File: src/rtl/downsample_mc.sv
// Multi-channel sample-rate reducer: divides the input strobe rate by a runtime N,
// either picking the first sample of each block or emitting a shifted, saturated block sum.
module downsample_mc #(
    parameter int W  = 18,
    parameter int CH = 2,
    parameter int NW = 4,
    localparam int AW = W + NW,
    localparam int SW = $clog2(W + NW)
) (
    input  logic              clock,
    input  logic              reset,
    input  logic [NW-1:0]     Nfreq,
    input  logic              mode,
    input  logic [SW-1:0]     shift,
    input  logic              sync,
    input  logic [CH*W-1:0]   datain,
    input  logic              endatain,
    output logic [CH*W-1:0]   dataout,
    output logic              endataout
);

    localparam logic signed [AW-1:0] MAXV = {{(NW+1){1'b0}}, {(W-1){1'b1}}};
    localparam logic signed [AW-1:0] MINV = {{(NW+1){1'b1}}, {(W-1){1'b0}}};

    logic [NW-1:0]         cnt;
    logic [NW-1:0]         nr;
    logic                  mr;
    logic [SW-1:0]         sr;
    logic signed [AW-1:0]  acc [CH];

    logic                  start;
    logic [NW-1:0]         n_use;
    logic                  m_use;
    logic [SW-1:0]         s_use;
    logic [NW-1:0]         pos;
    logic                  last;
    logic signed [AW-1:0]  xs      [CH];
    logic signed [AW-1:0]  sum_v   [CH];
    logic signed [AW-1:0]  shifted [CH];
    logic [CH*W-1:0]       sat_v;

    // A sync strobe counts as the first sample of a fresh block, so the block
    // parameters come straight from the ports on that strobe.
    always_comb begin
        start = sync | (cnt == '0);
        n_use = nr;
        m_use = mr;
        s_use = sr;
        if (start) begin
            n_use = (Nfreq == '0) ? NW'(1) : Nfreq;
            m_use = mode;
            s_use = shift;
        end
        pos   = start ? '0 : cnt;
        last  = (pos == n_use - NW'(1));
        sat_v = '0;
        for (int k = 0; k < CH; k++) begin
            xs[k]      = AW'($signed(datain[k*W +: W]));
            sum_v[k]   = (pos == '0) ? xs[k] : acc[k] + xs[k];
            shifted[k] = sum_v[k] >>> s_use;
            if (shifted[k] > MAXV)
                sat_v[k*W +: W] = MAXV[W-1:0];
            else if (shifted[k] < MINV)
                sat_v[k*W +: W] = MINV[W-1:0];
            else
                sat_v[k*W +: W] = shifted[k][W-1:0];
        end
    end

    always_ff @(posedge clock) begin
        if (reset) begin
            cnt       <= '0;
            nr        <= NW'(1);
            mr        <= 1'b0;
            sr        <= '0;
            dataout   <= '0;
            endataout <= 1'b0;
            for (int k = 0; k < CH; k++) acc[k] <= '0;
        end else begin
            endataout <= 1'b0;
            if (endatain) begin
                cnt <= last ? '0 : pos + NW'(1);
                if (start) begin
                    nr <= n_use;
                    mr <= m_use;
                    sr <= s_use;
                end
                for (int k = 0; k < CH; k++) acc[k] <= sum_v[k];
                if (!m_use && pos == '0) begin
                    dataout   <= datain;
                    endataout <= 1'b1;
                end else if (m_use && last) begin
                    dataout   <= sat_v;
                    endataout <= 1'b1;
                end
            end else if (sync) begin
                // partial block is dropped without producing an output
                cnt <= '0;
                for (int k = 0; k < CH; k++) acc[k] <= '0;
            end
        end
    end

endmodule
File: config.mk
export PLATFORM = ihp-sg13g2
export DESIGN_NAME = downsample_mc
export DESIGN_NICKNAME = d
export VERILOG_FILES = /design/src/rtl/downsample_mc.sv
export SDC_FILE = /design/constraint.sdc
export NUM_CORES = 1
export LEC_CHECK = 0
export ABC_AREA = 1
export BUFFER_PORTS_ARGS = -buffer_cell sg13g2_buf_2
export CAP_MARGIN = 10
export CORE_UTILIZATION = 62
export CTS_CLUSTER_SIZE = 4
export DETAILED_ROUTE_END_ITERATION = 6
export PLACE_DENSITY = 0.83
export RECOVER_POWER = 100
export SETUP_SLACK_MARGIN = 0.5
export SLEW_MARGIN = 20
export SYNTH_ARGS = -nofsm -noshare
export SYNTH_HDL_FRONTEND = slang
export SYNTH_SLANG_ARGS = --single-unit
File: constraint.sdc
create_clock -name clock -period 3.1 [get_ports clock]
set_clock_uncertainty 0.05 [all_clocks]
set_input_delay 0.155 -clock clock [delete_from_list [all_inputs] [get_ports clock]]
set_output_delay 0.155 -clock clock [all_outputs]
set_load 0.005 [all_outputs]
* Word level (Yosys, flattened, before mapping) *
Memory sizes are Yosys's and may differ from the RTL's.
Cells that the tools add are included.

word-level totals
  bits in registers = 51
  latch bits = 0
  memory bits (writable) = 44
  ROM bits = 0
  input port bits = 50
  output and inout port bits = 37
  word-level logic and storage cells = 66
  memories = 1

cells by class
  $add $sub $neg = 4
  multipliers = 0
  divide/modulo/power cells = 0
  order comparisons = 4
  equality and inequality tests = 1
  shift operators = 2
  multiplexer cells = 31
  bitwise operators = 6
  reductions and logical operators = 11

memories
  memory  depth  bits a word  rd ports  clocked after memory_dff  write ports  line  text
  acc     2      22           2         0                         2            29    logic signed [AW-1:0] acc [CH];

operators by type and width
  operator                                                                number
  22-bit 2-to-1 mux                                                       6
  18-bit 2-to-1 mux                                                       4
  36-bit 2-to-1 mux                                                       2
  22-bit by 18-bit adder with 22-bit output                               2
  22-bit by 18-bit > comparator with 1-bit output, second input constant  2
  22-bit by 18-bit < comparator with 1-bit output, second input constant  2
  22-bit by 5-bit >>> shifter with 22-bit output                          2
  4-bit 2-to-1 mux                                                        6
  4-bit logical NOT                                                       3
  1-bit 2-to-1 mux                                                        12
  5-bit 2-to-1 mux                                                        1
  1-bit bitwise OR                                                        5
  4-bit by 1-bit adder with 4-bit output, second input constant           1
  4-bit equality test                                                     1
  2-bit AND reduction                                                     2
  2-bit nonzero test                                                      2
  4-bit by 1-bit subtractor with 4-bit output, second input constant      1
  1-bit logical AND                                                       2
  2-bit OR reduction                                                      1
  1-bit logical NOT                                                       1
  1-bit NOT                                                               1

* Longest topological paths before layout *
  word-level depth = 11
  mapped depth = 41
  gate-level depth less buffers = 40

* Least setup slack after synthesis *
No wires, ideal clock.

  kind = register to register
  from = memory acc[0][0] (netlist bit)
  to = register dataout[6]
  setup time = 131 ps
  arrival time = 2523 ps
  data required time = 2919 ps
  path slack = 396 ps
  stages on the path, launching flop included = 36
  buffers on the path = 1
  clock period less this slack = 2704 ps
  path through = dfrbpq_1 > nand2_2 > o21ai_1 > nand2_2 > nand2_2 > nand2_2 > nand3_1 > nand3_1 > nand2_1 > nand3_1 > nand2_2 > nand3_1 > nand2_2 > nand3_1 > nand2_2 > nand2_2 > nand2_2 > nand3_1 > nand2_2 > nand2_2 > nand2_1 > nand2_2 > nor2b_1 > nand2_2 > nand2_2 > inv_4 > nand2_2 > nand3_1 > nand2_2 > nor2_1 > nand3_1 > a21oi_2 > buf_8 > nand2_2 > nand2_1 > a21oi_2

RTL lines
  what                  line  text
  start, declared       29
  end signal, assigned  90    dataout <= datain;
  end signal, assigned  93    dataout <= sat_v;
  end, declared         18    output logic [CH*W-1:0] dataout,

==> summary.md <==
| Metric | Value |
|---|---|
| Clk pwr share | approximately 29% |
| Violated checks | fanout limit, setup timing |
| Sequential area share after synthesis | 28.0% |
| Root Buffer | buf_8 |
| Final max-slew violation count | 0 |
| Port bufs | 86 |
| Worst setup SP type | register |
| Multiplexer area fraction after synthesis | 1.09% |
| Worst IR Drop VDD | 5.70 mV |
| CP Capture Type | register |
| Crit Path Max Fanout | 2 |
| DRT Wirelength | 52700 microns |
| Ant. Diodes | 0 |
| Tapcells | 0 |
| Full die area | 39500 sq um |
| Inst Count DP | 1676 |
| Internal power | 3.08 mW |
| CTS clk-pin slew, worst paths | 0.03 ns |
| CP max stage cell | dfrbpq_2 |
| Via count | between 10k and 15k |
| Top cell type's share of synthesized area | ~28% |
| Critical Path AT | 4.00 ns |
| Final Util | 84.1% |
| Largest family of logic cells by synthesized area | simple AND/OR/NAND/NOR gates |
| Routed Antenna Nets | 0 |
| Endpoints failing setup | 35 |
| Post-synthesis compound-gate area fraction | 20.2% |
| Final hold vios | 0 |
| Area contributors post-synth | dfrbpq_1 28%, nand2_1 17%, a21oi_1 9.0% |
| Worst Hold Slack | 0.0320 ns |
| Max_cap viols | 0 |
| PwrDens | 201 nW/um^2 |
| Crit Path Class | register to register |
| Peak Freq | 259 MHz |
| Avg Cell Area, Syn | 11.3 sq um |
| CP most frequent cell | buf_1 |
| First-pass GRT wire length | 73100 microns |
| GR Metal2 Demand/Resource | 41.2% |
| Clock buffer depth | 2 |
| RSZ-0062 raised after global routing | yes |
| #FFs+latches synth | 95 |
| Number of fill cells | 1017 |
| Final #Nets | 2055 |
| Inserted Clock Buffers | 17 |
| Switching pwr | 1.29 mW |
| Worst-Margin Slew | 0.419 ns |
| Minimum clock period | 3.87 ns |
| Vias in the first global route | about 11k |
| Row cnt | 42 |
| Register area | 4660 sq um |
| Slew HR | 83.3% |
| Share of cells above drive strength 1 | 18.7% |
| Count of different cell masters after synthesis | 34 |
| Die Ht | 199 microns |
| Pin count of the biggest net entering global routing | 17 |
| Leakage | 418 nW |
| Synth area leader | dfrbpq_1 |
| Initial Utilization | between 60 and 70% |
| Core Area | roughly 26000 sq um |
| GRT Util Overall | 15.8% |
| Global route overflow | 0 |
| Htree depth | 4 |
| P&R area growth vs syn | 31.3% |
| Max stage delay on crit path | 0.21 ns |
| Worst-skew pair later-pin latency | a little over 0.3 ns |
| Reg power frac | 41.3% |
| Synth Cell Area | between 15000 and 20000 sq um |
| Multi-input logic area | 10600 sq um |
| Metal3 Use GR | 19.3% |
| HPWL Detailed | 30100 microns |
| Post-synthesis xor/xnor area fraction | under 10% |
| CTS tree | done |
| Mapped Cells | 1464 |
| Net Sw Frac | between 20% and 30% |
| Initial antenna violation count | 0 |
| Fin crit share | 125% |
| Drt wl/cell | 26.1 microns |
| Max-fanout violation count | 1 |
| Vias per cell | between 6 and 7 |
| Post-place setup slack | -0.0303 ns |
| YS warnings | 1 |
| IO Count | 87 |
| Busiest grt layer | Metal2 |
| Register-to-register setup slack | -0.77 ns |
| Power Total | 4.38 mW |
| GP Congestion | 0.526 |
| Finished Layout Cells | 2017 |
| Simple-gate share of the synthesized area | 35.9% |
| Status | finished with violations |
| Drt pass-1 iters | 6 |
| Worst EP required | roughly 3.2 ns |
| Die width | 199 microns |
| Hold WC Path Type | primary input to register |
| Worst setup margin | -0.766 ns |
| # DRC | 0 |
| Logic gate share of total power | 30.1% |
| Initial drt markers | 1736 |
| Grt Metal4 use | between 5 and 6% |
| Sink count of the clock tree | 95 |
## cell usage after synthesis
cell           count
tiehi              1
a22oi_1            5
buf_8             22
a221oi_1           6
nand2b_2           3
nor3_2             1
nand2b_1          27
nand2_1          378
dlygate4sd2_1      1
a21o_1            20
nand4_1            4
inv_4              1
inv_2              8
or2_1              1
nor2_2             4
nor3_1             5
nor2b_1           11
buf_1             46
xnor2_1           25
o21ai_1          131
mux2_1            10
nor2_1           127
dfrbpq_1          95
nand3_1           89
a21oi_1          165
nand2_2           73
inv_1            148
buf_4              3
buf_2              1
a21oi_2           19
and2_1            10
xor2_1            20
nand3b_1           3
or2_2              1
## metrics by stage
step | instance area, sq um | TNS [ns]
after floorplan | 17400 | 0
after global placement | 18000 | 0
after detailed placement | 18000 | -0.459
after CTS | 21100 | 0
after global routing | 21800 | -19.53
final | 21800 | -13.45
## worst paths after layout
path / cells past startpoint / to / startpoint
hold / removal: 3 / sr[1] / shift[1]
setup / recovery: 43 / dataout[0] / acc[0][0]
hold reg to reg: 2 / sr[3] / sr[3]
setup reg to reg: 43 / dataout[0] / acc[0][0]
## power by group through the flow
| stage | sequential [mW] | combinational [mW] | clock, mW |
|---|---|---|---|
| 4_1_cts | 1.80 | 1.11 | 1.24 |
| 2_1_floorplan | 1.81 | 0.744 | 0 |
| 3_3_place_gp | 1.81 | 0.944 | 0 |
| 6_report | 1.81 | 1.32 | 1.25 |
| 5_1_grt | 1.81 | 1.41 | 1.30 |
| 3_5_place_dp | 1.82 | 0.962 | 0 |
## cells by family after synthesis
family                 count (synthesis)
flip-flops                            95
multiplexers                          10
buffers and inverters                230
AO/OA/AOI/OAI                        346
AND/OR/NAND/NOR                      737
other                                  1
XOR/XNOR                              45
## state kept, by name, summed over array words and instances, names as in the netlist
register	flops
nr	4
mr	1
acc	44
cnt	4
endataout	1
dataout	36
sr	5
## layout make-up
type | instances | area share, %
clock buffer | 30 | 3.87
sequential | 95 | 21.4
multi-input combinational | 1138 | 48.8
inverter | 157 | 4.10
tie | 95 | 3.16
timing repair buffer | 501 | 18.7
clock inverter | 1 | 0.0250
## per-layer routing
layer	routed length [microns]	vias to the layer above
Metal1	-	5774
Metal2	23900	5722
Metal3	17300	1244
Metal4	11100	95
Metal5	357	-
## worst max-delay path: cells and delay by family (launching register included)
family / cells / cell delay (ns)
AO/OA/AOI/OAI: 8 / 0.85
buffers and inverters: 28 / 2.10
flip-flops: 1 / 0.21
AND/OR/NAND/NOR: 7 / 0.51
## cells in the final DEF, fill, tap and decap left out, types with 4 or more instances in the layout
cell / instances
nor2_2: 9
nand2_2: 138
dfrbpq_1: 90
buf_1: 384
a21oi_2: 59
dlygate4sd3_1: 4
nand2_1: 313
buf_2: 116
nand2b_1: 26
o21ai_1: 131
and2_1: 10
a21oi_1: 125
inv_1: 143
nor2_1: 122
nand2b_2: 4
a22oi_1: 5
xnor2_1: 25
buf_8: 10
xor2_1: 20
tiehi: 95
nor3_1: 5
nand4_1: 4
a221oi_1: 6
buf_16: 17
dfrbpq_2: 5
a21o_1: 19
nand3_1: 89
nor2b_1: 10
inv_2: 12
mux2_1: 10
## timing repair
item,CTS,global route
setup endpoints to repair,34,53
hold buffers,4,0
endpoints found under the hold margin,5,0
setup buffers,263,43
gates resized for setup,54,135
pin swaps,42,49
Note: power is estimated with default switching activity, not from simulation.
